$ cat src/rtl/two_input_mux_32_pkg.sv
// -----------------------------------------------------------------------------
// two_input_mux_32_pkg
// Shared constants for the two_input_mux_32 block:
//   DEFAULT_WIDTH : default data width of a, b, out, out_q
//   DEFAULT_CNT_W : default width of the select-toggle counter
//   CNT_MAX       : saturation value of the toggle counter (2^CNT_W-1)
// -----------------------------------------------------------------------------
package two_input_mux_32_pkg;

  localparam int unsigned DEFAULT_WIDTH = 32;
  localparam int unsigned DEFAULT_CNT_W = 16;

  // All ones at the default counter width, i.e. 2^DEFAULT_CNT_W - 1.
  localparam logic [DEFAULT_CNT_W-1:0] CNT_MAX = '1;

endpackage : two_input_mux_32_pkg

$ cat src/rtl/two_input_mux_32_cnt.sv
// -----------------------------------------------------------------------------
// two_input_mux_32_cnt
// Saturating counter of select-input transitions. The first sampled value of s
// after reset only seeds the history; it never counts as a toggle.
//
// Ports:
//   clk    in   1      rising-edge clock
//   rst_n  in   1      asynchronous active-low reset
//   s      in   1      select input being watched
//   cnt    out  CNT_W  number of s transitions, saturating at all ones
// -----------------------------------------------------------------------------
module two_input_mux_32_cnt
  import two_input_mux_32_pkg::*;
#(
  parameter int unsigned CNT_W = DEFAULT_CNT_W
) (
  input  logic             clk,
  input  logic             rst_n,
  input  logic             s,
  output logic [CNT_W-1:0] cnt
);

  localparam logic [CNT_W-1:0] SAT_VAL = '1;

  logic s_bit;
  logic s_prev;
  logic s_prev_valid;
  logic toggle;

  // Fold X/Z onto 0 so the counter agrees with the mux, where anything that
  // is not a clean 1 selects b.
  assign s_bit  = (s === 1'b1);
  assign toggle = s_prev_valid && (s_bit != s_prev);

  // NOTE: every register is cleared in the asynchronous reset branch, so no
  // state depends on power-up values once rst_n has been asserted.
  always_ff @(posedge clk or negedge rst_n) begin
    if (!rst_n) begin
      s_prev       <= 1'b0;
      s_prev_valid <= 1'b0;
      cnt          <= '0;
    end else begin
      // NOTE: non-blocking assignments, so toggle is evaluated against the
      // pre-edge s_prev and s_prev_valid, not the values written here.
      s_prev       <= s_bit;
      s_prev_valid <= 1'b1;
      if (toggle && (cnt != SAT_VAL)) begin
        cnt <= cnt + CNT_W'(1);
      end
    end
  end

endmodule : two_input_mux_32_cnt

$ cat src/rtl/two_input_mux_32.sv
// -----------------------------------------------------------------------------
// two_input_mux_32
// 2:1 word multiplexer with a combinational result, a one-cycle registered
// copy and a saturating count of select transitions.
//
// Optional feature macro: TWO_INPUT_MUX_32_PARITY_EN
//   When defined, adds out_q_parity = XOR-reduction of out_q, registered
//   together with out_q.
//
// Ports:
//   clk             in   1      rising-edge clock
//   rst_n           in   1      asynchronous active-low reset
//   a               in   WIDTH  selected when s == 1
//   b               in   WIDTH  selected when s != 1 (including X/Z)
//   s               in   1      select
//   out             out  WIDTH  combinational mux result, valid during reset
//   out_q           out  WIDTH  out registered on clk
//   out_q_valid     out  1      out_q holds a sampled value since reset
//   out_q_parity    out  1      (macro only) parity of out_q
//   sel_toggle_cnt  out  CNT_W  saturating count of s transitions
// -----------------------------------------------------------------------------
module two_input_mux_32
  import two_input_mux_32_pkg::*;
#(
  parameter int unsigned WIDTH = DEFAULT_WIDTH,
  parameter int unsigned CNT_W = DEFAULT_CNT_W
) (
  input  logic             clk,
  input  logic             rst_n,
  input  logic [WIDTH-1:0] a,
  input  logic [WIDTH-1:0] b,
  input  logic             s,
  output logic [WIDTH-1:0] out,
  output logic [WIDTH-1:0] out_q,
  output logic             out_q_valid,
`ifdef TWO_INPUT_MUX_32_PARITY_EN
  output logic             out_q_parity,
`endif
  output logic [CNT_W-1:0] sel_toggle_cnt
);

  // Case-equality makes an unknown select fall through to b in simulation;
  // in hardware this is an ordinary 2:1 mux.
  assign out = (s === 1'b1) ? a : b;

  always_ff @(posedge clk or negedge rst_n) begin
    if (!rst_n) begin
      out_q       <= '0;
      out_q_valid <= 1'b0;
    end else begin
      out_q       <= out;
      out_q_valid <= 1'b1;
    end
  end

`ifdef TWO_INPUT_MUX_32_PARITY_EN
  // Parity is taken from out rather than out_q so it lands on the same edge
  // as the word it describes.
  always_ff @(posedge clk or negedge rst_n) begin
    if (!rst_n) begin
      out_q_parity <= 1'b0;
    end else begin
      out_q_parity <= ^out;
    end
  end
`endif

  two_input_mux_32_cnt #(
    .CNT_W (CNT_W)
  ) u_cnt (
    .clk   (clk),
    .rst_n (rst_n),
    .s     (s),
    .cnt   (sel_toggle_cnt)
  );

endmodule : two_input_mux_32

$ cat config.mk
export PLATFORM = asap7
export DESIGN_NAME = two_input_mux_32
export DESIGN_NICKNAME = d
export VERILOG_FILES = /design/src/rtl/two_input_mux_32_pkg.sv /design/src/rtl/two_input_mux_32_cnt.sv /design/src/rtl/two_input_mux_32.sv
export SDC_FILE = /design/constraint.sdc
export NUM_CORES = 1
export LEC_CHECK = 0
export ABC_AREA = 1
export BUFFER_PORTS_ARGS = -buffer_cell BUFx4_ASAP7_75t_R
export CAP_MARGIN = 20
export CORE_MARGIN = 1
export CORE_UTILIZATION = 50
export CORNER = BC
export CTS_BUF_LIST = BUFx4_ASAP7_75t_R BUFx8_ASAP7_75t_R
export CTS_CLUSTER_DIAMETER = 40
export CTS_CLUSTER_SIZE = 8
export DETAILED_ROUTE_END_ITERATION = 8
export HOLD_SLACK_MARGIN = 12.0
export PLACE_DENSITY = 0.87
export SLEW_MARGIN = 15
export SYNTH_ARGS = -nofsm -noshare
export SYNTH_HDL_FRONTEND = slang
export SYNTH_SLANG_ARGS = --single-unit
$ cat constraint.sdc
# times in ps, capacitances in fF
create_clock -name clk -period 520 [get_ports clk]
set_input_delay 130 -clock clk [delete_from_list [all_inputs] [get_ports clk]]
set_output_delay 130 -clock clk [all_outputs]
set_load 1 [all_outputs]
==> Yosys cells after proc, flatten, opt, wreduce, memory -nomap -nowiden <==
Index checks and enable logic that the tools add are counted.
W data, S select, Z words.
{ "totals": {"register_bits": 50, "inputBits": 67, "word_cells": 11, "output_inout_bits": 81} }
{ "classes": {"mux": 1, "n_eq_ne": 3, "n_reduce_logical": 2, "add_sub_neg": 1} }
{ "op_table": {"columns": ["operator", "n"], "rows": [
  ["$mux W32", 1],
  ["$add A16 B1 Y16 const B", 1],
  ["$ne A16 B16 Y1 const B", 1],
  ["$logic_and A1 B1 Y1", 2],
  ["$eqx A1 B1 Y1 const B", 1],
  ["$ne A1 B1 Y1", 1]
]} }

==> Logic depth before layout (Yosys ltp) <==
Gate-level depths: netlist of run 1.
{ "depth": {"ltp_word": 4, "mapped_depth": 7, "mapped_depth_nobuf": 7} }

==> Cells and area by module <==
Synthesis of run 1 repeated with hierarchy kept, for this count alone.
{ "hier_totals": {"cells_unflattened": 306, "area_unflattened_um2": 45.213} }
{ "by_module_without_submodules": {"columns": ["module", "cells_per_inst", "seq_area_each_um2", "n_inst", "area_each_um2"], "rows": [
  ["two_input_mux_32", 171, 12.510, 1, 27.571],
  ["two_input_mux_32_cnt", 135, 6.823, 1, 17.642]
]} }

==> Worst setup path after synthesis of run 1 <==
No wires, ideal clock.
{ "synth_path": {"path_kind": "input port to output port", "from": "in s", "to": "out out[0]", "slack_ps": 207.3, "path_stages": 3, "t_required_ps": 390.0, "t_arrival_ps": 182.7, "path_cell_list": "BUFx2 > AND2x2 > AO21x1"} }
{ "synth_via": {"elab_chain_len": 2} }
{ "synth_lines": {"columns": ["element", "line", "text"], "rows": [
  ["start: declaration", "two_input_mux_32.sv:32", "input logic s,"],
  ["$eqx A1 B1 Y1", "two_input_mux_32.sv:44", "assign out = (s === 1'b1) ? a : b;"],
  ["$mux W32", "two_input_mux_32.sv:44", null],
  ["end: declaration", "two_input_mux_32.sv:33", "output logic [WIDTH-1:0] out,"]
]} }
Every way passes these cells.

==> Worst setup path in the final report of run 1 <==
{ "layout_path": {"from": "in s", "to": "out out[1]"} }
The elaborated chain is that of the path after synthesis.

==> impl_metrics.tcl, run 1 <==
set metrics [dict create \
    gr-total-overflow 0 \
    rsz0062_at_grt "no" \
    vias 2869 \
    first_iter_violations 60 \
    syn-cell-area_um2 37.2 \
    maxCapViolCount 0 \
    clkSinkCount 50 \
    hold_path.class "flop to flop" \
    fp.dieW_um 10.6 \
    worstSetupStartpointType "input pin" \
    core_um2 71.9 \
    synth_flop_cell "DFFASRHQNx1" \
    synth.yosys.warnings 1 \
    grt_pass1_vias 2981 \
    die_area_um2 113 \
    hold_depth 1 \
    slew_violations 0 \
    wl_m3_um 396 \
    wire_per_inst_um 1.66 \
    power.density_mw_per_mm2 6720 \
    syn_avg_cell_area_um2 0.140 \
    worstSetupPathType "input pin to primary output" \
    setup_viol 0 \
    place_hpwl_um 733 \
    outcome "finished, final reports clean" \
    clk_pin_slew_worst_paths_ps 21 \
    synthArstFlopShare 1.00 \
    grt_first_pass_wirelength_um 1420 \
    area_growth_pct 52.1 \
    regToRegSetupSlack_ps 325 \
    setup_slack_ps 134 \
    ys_seq_elements 50 \
    setup.worst_path.end_class "primary output" \
    nFillCells 384 \
    preCtsSetupSlack_ps 137 \
    postCtsHoldBufs 0 \
    initial_core_util 0.518 \
    ios 148 \
    antenna_left 0 \
    ys_seq_area_frac 0.509 \
    synth_cell_type_count 21 \
    dr.pass1.iters 3 \
    tns_ps 0 \
    finalCriticalPeriod_ps 386 \
    worstSetupEndpoint "out[1]" \
    synth_most_common_cell "INVx1" \
    clock_latency_ps 43 \
    required_ps 390 \
    clk_path_buf_depth 2 \
    r2r-start "u_cnt.cnt[1]" \
    max_freq_mhz 2590 \
    io_buffers 147 \
    tightestPinTransition_ps 104 \
    syn_inst 266 \
    finalNetCount 531 \
    cts_setup_buffers 0 \
    drive_above_1_share 0.460 \
    rows 31 \
    cts_max_level 2 \
    synth_top_area_frac 0.509 \
    ctsResizeCount 0 \
    cts_buffers 5 \
    drc 0 \
    synthTopCellsByArea "DFFASRHQNx1 51%, AND2x2 8.9%, AO21x1 7.5%, INVx1 6.2%, NOR2x1 5.2%" \
    die_y_um 10.6 \
    worst_r2r_path_depth 6 \
    grt_usage 0.100 \
    hold_viol 0 \
    timing.rr.end "u_cnt.cnt[7]" \
    crit_start "s" \
    m2_length_um 241 \
    wl_m4_um 152 \
    arrival_ps 256 \
    fin_worst_skew_ps 2.91 \
    cts_root_buf "BUFx4" \
    vias_per_cell 5.44 \
    grt_max_degree 51 \
    cp_max_fo 35 \
    yosys.area.top_type "DFFASRHQNx1" \
    routed_wirelength_um 876 \
    gp_congestion 0.559 \
    slew_headroom 0.676 \
    vdd_drop_max_mv 1.81 \
    diodes 0 \
    post-route-period-util 0.742 \
    synth_commonest_cells "53 x INVx1, 50 x DFFASRHQNx1, 38 x AND2x2, 32 x AO21x1, 22 x NOR2x1" \
    p_leak_nw 29.7 \
    cts_tree "done" \
]
-- layout by cell type, fill, tap and decap left out --
cell type,Yosys,routed
AND2x2,38,38
AO21x1,32,32
AOI21x1,7,7
BUFx4,0,153
BUFx8,0,1
DFFASRHQNx1,50,50
INVx1,53,53
INVx2,1,2
INVx3,2,2
NAND2x1,21,21
NAND2x2,4,4
NAND3x1,1,1
NOR2x1,22,22
NOR2x2,6,6
NOR3x1,2,2
OA21x2,1,1
OAI21x1,9,9
OR2x2,1,1
OR3x1,1,1
TIEHIx1,1,51
XOR2x1,2,2
XOR2x2,6,6
-- sequential cells by signal, summed over array words and instances, names as in the netlist --
register	count
u_cnt.cnt	16
u_cnt.s_prev	1
out_q	32
u_cnt.s_prev_valid	1
-- power by group --
part | internal [mW] | switching (mW) | leakage [nW]
combinational | 0.0822 | 0.0637 | 23.3
clock | 0.0370 | 0.0455 | 0.641
sequential | 0.135 | 0.0172 | 5.73
-- critical path, stage by stage --
cell and delay, ps:
BUFx4 32, INVx3 32, AO21x1 29, BUFx4 20
-- cells by family after synthesis --
| group | Yosys count | synth area share |
|---|---|---|
| AOI/OAI and AO/OA | 49 | 0.128 |
| xor gates and xnor gates | 8 | 0.0352 |
| buffers and inverters | 62 | 0.0795 |
| DFF | 50 | 0.509 |
| other | 1 | 0.00117 |
| and+or+nand+nor | 96 | 0.247 |
-- metrics by stage --
stage                     power (mW)  hold slack (ps)  std cells  utilization  cell area [um2]
after global placement         0.301             40.9        519        0.776             55.8
after global routing           0.393             42.9        527        0.788             56.6
after floorplan                0.230             38.7        316            -             39.4
after CTS                      0.382             41.1        527        0.788             56.6
after detailed placement       0.302             41.0        519        0.776             55.8
final                          0.381             41.1        527        0.788             56.6
-- worst min-delay path by stage --
stage                        startpoint       endpoint  slack [ps]
after floorplan           u_cnt.cnt[15]  u_cnt.cnt[15]          39
after global placement    u_cnt.cnt[15]  u_cnt.cnt[15]          41
after detailed placement  u_cnt.cnt[15]  u_cnt.cnt[15]          41
after CTS                 u_cnt.cnt[15]  u_cnt.cnt[15]          41
after global routing      u_cnt.cnt[15]  u_cnt.cnt[15]          43
final                     u_cnt.cnt[15]  u_cnt.cnt[15]          41
-- final cells by class --
cell class / instances / area [um2] / share of cell area
Timing Repair Buffer: 147 / 15.0 / 0.265
Clock buffer: 7 / 0.787 / 0.0139
Inverter: 56 / 2.52 / 0.0445
Tie cell: 51 / 2.23 / 0.0394
Tap cell: 62 / 1.81 / 0.0319
Clock inverter: 1 / 0.0583 / 0.00103
Multi-Input combinational cell: 153 / 15.3 / 0.270
Sequential cell: 50 / 19.0 / 0.335
-- per-layer routing --
layer	track usage	part of all wire	vias up
M1	-	-	1129
M2	0.167	0.28	1434
M3	0.194	0.45	223
M4	0.0831	0.17	83
M5	0.0529	0.097	0
M6	0	0	0
M7	0	0	-
Power figures use the tool's default switching activity.
==> run 2, diff against run 1 <==
--- a/config.mk
+++ b/config.mk
@@ -5,18 +5,18 @@
 export SDC_FILE = /design/constraint.sdc
 export NUM_CORES = 1
 export LEC_CHECK = 0
-export ABC_AREA = 1
+export ABC_AREA = 0
 export BUFFER_PORTS_ARGS = -buffer_cell BUFx4_ASAP7_75t_R
 export CAP_MARGIN = 20
 export CORE_MARGIN = 1
-export CORE_UTILIZATION = 50
+export CORE_UTILIZATION = 47
 export CORNER = BC
 export CTS_BUF_LIST = BUFx4_ASAP7_75t_R BUFx8_ASAP7_75t_R
 export CTS_CLUSTER_DIAMETER = 40
 export CTS_CLUSTER_SIZE = 8
 export DETAILED_ROUTE_END_ITERATION = 8
 export HOLD_SLACK_MARGIN = 12.0
-export PLACE_DENSITY = 0.87
+export PLACE_DENSITY = 0.85
 export SLEW_MARGIN = 15
 export SYNTH_ARGS = -nofsm -noshare
 export SYNTH_HDL_FRONTEND = slang
==> constraint.sdc (replaced) <==
# times in ps, capacitances in fF
create_clock -name clk -period 370 [get_ports clk]
set_input_delay 92.5 -clock clk [delete_from_list [all_inputs] [get_ports clk]]
set_output_delay 92.5 -clock clk [all_outputs]
set_load 1 [all_outputs]
==> impl_metrics.tcl, run 2 <==
set metrics [dict create \
    outcome "finished, final reports clean" \
    final_core_util 0.779 \
    syn_inst 216 \
    synthTopCellsByArea "DFFASRHQNx1 58%, AND2x2 9.6%, AO21x1 8.8%, INVx1 6.8%, XNOR2x2 3.4%" \
    vdd_drop_max_mv 3.00 \
    clock_latency_ps 43 \
    vias 2589 \
    drive_above_1_share 0.501 \
    synth.yosys.warnings 1 \
    area_growth_pct 59.6 \
    finalCriticalPeriod_ps 309 \
    setup.worst_path.end_class "primary output" \
    synth_flop_cell "DFFASRHQNx1" \
    max_freq_mhz 3240 \
    fin_worst_skew_ps 3.08 \
    syn-cell-area_um2 32.7 \
    synth_comb_area_leader "simple AND/OR/NAND/NOR gates" \
    synthXorXnorAreaFrac 0.0500 \
    place_hpwl_um 643 \
    clk_path_buf_depth 2 \
    die_area_um2 107 \
    synth-compound-area-share 0.113 \
    cts_setup_buffers 0 \
    grt_first_pass_wirelength_um 1230 \
    grt_pass1_vias 2597 \
    gp_congestion 0.568 \
    regToRegSetupSlack_ps 150 \
    clkSinkCount 50 \
    rows 30 \
    diodes 0 \
    die_y_um 10.3 \
    required_ps 278 \
    routed_wirelength_um 760 \
    io_buffers 147 \
    power.total_mw 0.528 \
    arrival_ps 216 \
    synth_commonest_cells "51 x INVx1, 50 x DFFASRHQNx1, 36 x AND2x2, 33 x AO21x1, 7 x XNOR2x2" \
    initial_core_util 0.488 \
    worstSetupPathType "input pin to primary output" \
    tns_ps 0 \
    cp_max_fo 35 \
    postCtsHoldBufs 0 \
    gr-total-overflow 0 \
    cts_root_buf "BUFx4" \
    top_register "out_q" \
    antenna_left 0 \
    maxCapViolCount 0 \
    drc 0 \
    synth_top_area_frac 0.580 \
    slew_violations 0 \
    hold_path.class "flop to flop" \
    power.density_mw_per_mm2 10100 \
    placedInstanceArea_um2 51.3 \
    final_design_area_no_fill_um2 52.1 \
    clk_pin_slew_worst_paths_ps 20 \
    syn_avg_cell_area_um2 0.151 \
    grt_usage 0.0900 \
    ys_seq_elements 50 \
    ctsResizeCount 0 \
    post-route-period-util 0.834 \
    yosys.area.top_type "DFFASRHQNx1" \
    rsz0062_at_grt "no" \
    cts_max_level 2 \
    vias_per_cell 5.43 \
    grt_max_degree 51 \
    cts_buffers 5 \
    slew_headroom 0.687 \
    first_iter_violations 38 \
    layout_common_cells "154 x BUFx4, 51 x INVx1, 51 x TIEHIx1, 50 x DFFASRHQNx1, 36 x AND2x2" \
    dr.pass1.iters 4 \
    p_leak_nw 27.8 \
    synth_simple_gate_area_frac 0.174 \
    synth_most_common_cell "INVx1" \
    mostFrequentLayoutCell "BUFx4" \
    nFillCells 362 \
    ios 148 \
    preCtsSetupSlack_ps 63.4 \
    synth_cell_type_count 23 \
    synth-adder-area-share 0 \
    multiInputGateArea_um2 11.0 \
    fp.dieW_um 10.3 \
    setup_viol 0 \
    ys_seq_area_frac 0.580 \
    hold_viol 0 \
    core_um2 66.9 \
    wire_per_inst_um 1.59 \
    ff_latch_area_um2 19.0 \
    setup_slack_ps 61.3 \
    reg_top3 "out_q x32, u_cnt.cnt x16" \
    worstSetupStartpointType "input pin" \
    finalNetCount 483 \
    synthArstFlopShare 1.00 \
    tightestPinTransition_ps 100 \
    cts_tree "done" \
    largest_reg_flops 32 \
]
run 2: changes by cell type after synthesis, sizes merged, moves of 2 or more:
| cell | before | now |
|---|---|---|
| AND2 | 38 | 36 |
| AOI21 | 7 | 2 |
| INV | 56 | 51 |
| NAND2 | 25 | 1 |
| NOR2 | 28 | 2 |
| OAI21 | 9 | 4 |
| OR3 | 1 | 4 |
| OR4 | 0 | 9 |
| OR5 | 0 | 2 |
| XNOR2 | 0 | 9 |
| XOR2 | 8 | 1 |
run 2: where the power goes:
| group | internal [mW] | switching (mW) |
|---|---|---|
| registers | 0.200 | 0.0258 |
| clock network | 0.0467 | 0.0608 |
| logic | 0.124 | 0.0703 |
| total | 0.371 | 0.157 |
run 2: cell type report:
cell class                 instances  share of cell area
multi-input combinational        108               0.211
sequential                        50               0.364
clock buffer                       7              0.0137
inverter                          51              0.0428
timing repair buffer             149               0.291
clock inverter                     1             0.00140
tie                               51              0.0428
tap                               60              0.0336
run 2: cells by family (layout without fill, tap and decap cells):
group,count (synthesis),in the layout
xor gates and xnor gates,10,10
AOI/OAI and AO/OA,40,40
and+or+nand+nor,58,58
other,1,51
DFF,50,50
buffers and inverters,57,208
run 2: worst paths after layout:
kind,startpoint,to,depth (start not counted)
max in group asynchronous,rst_n,out_q[4],1
min in group asynchronous,rst_n,out_q[21],1
max reg2reg,u_cnt.cnt[11],u_cnt.cnt[14],5
max,s,out[2],5
min,u_cnt.cnt[15],u_cnt.cnt[15],1
min reg2reg,u_cnt.cnt[15],u_cnt.cnt[15],1
run 2: routing by layer:
layer,GRT usage,vias to the layer above,wire length [um]
M1,-,1008,-
M2,0.144,1289,209
M3,0.179,211,370
M4,0.0793,81,125
M5,0.0428,0,55
M6,0,0,0
M7,0,-,0
run 2: stage by stage:
stage | instances | hold slack [ps]
3_3_place_gp | 469 | 39.9
4_1_cts | 477 | 40.1
6_report | 477 | 39.8
2_1_floorplan | 266 | 38.3
5_1_grt | 477 | 42.6
3_5_place_dp | 469 | 40.0
run 2: worst max-delay path: stages:
cell and delay [ps]:
BUFx4 31, INVx1 14, BUFx3 26, AO21x1 24
BUFx4 20
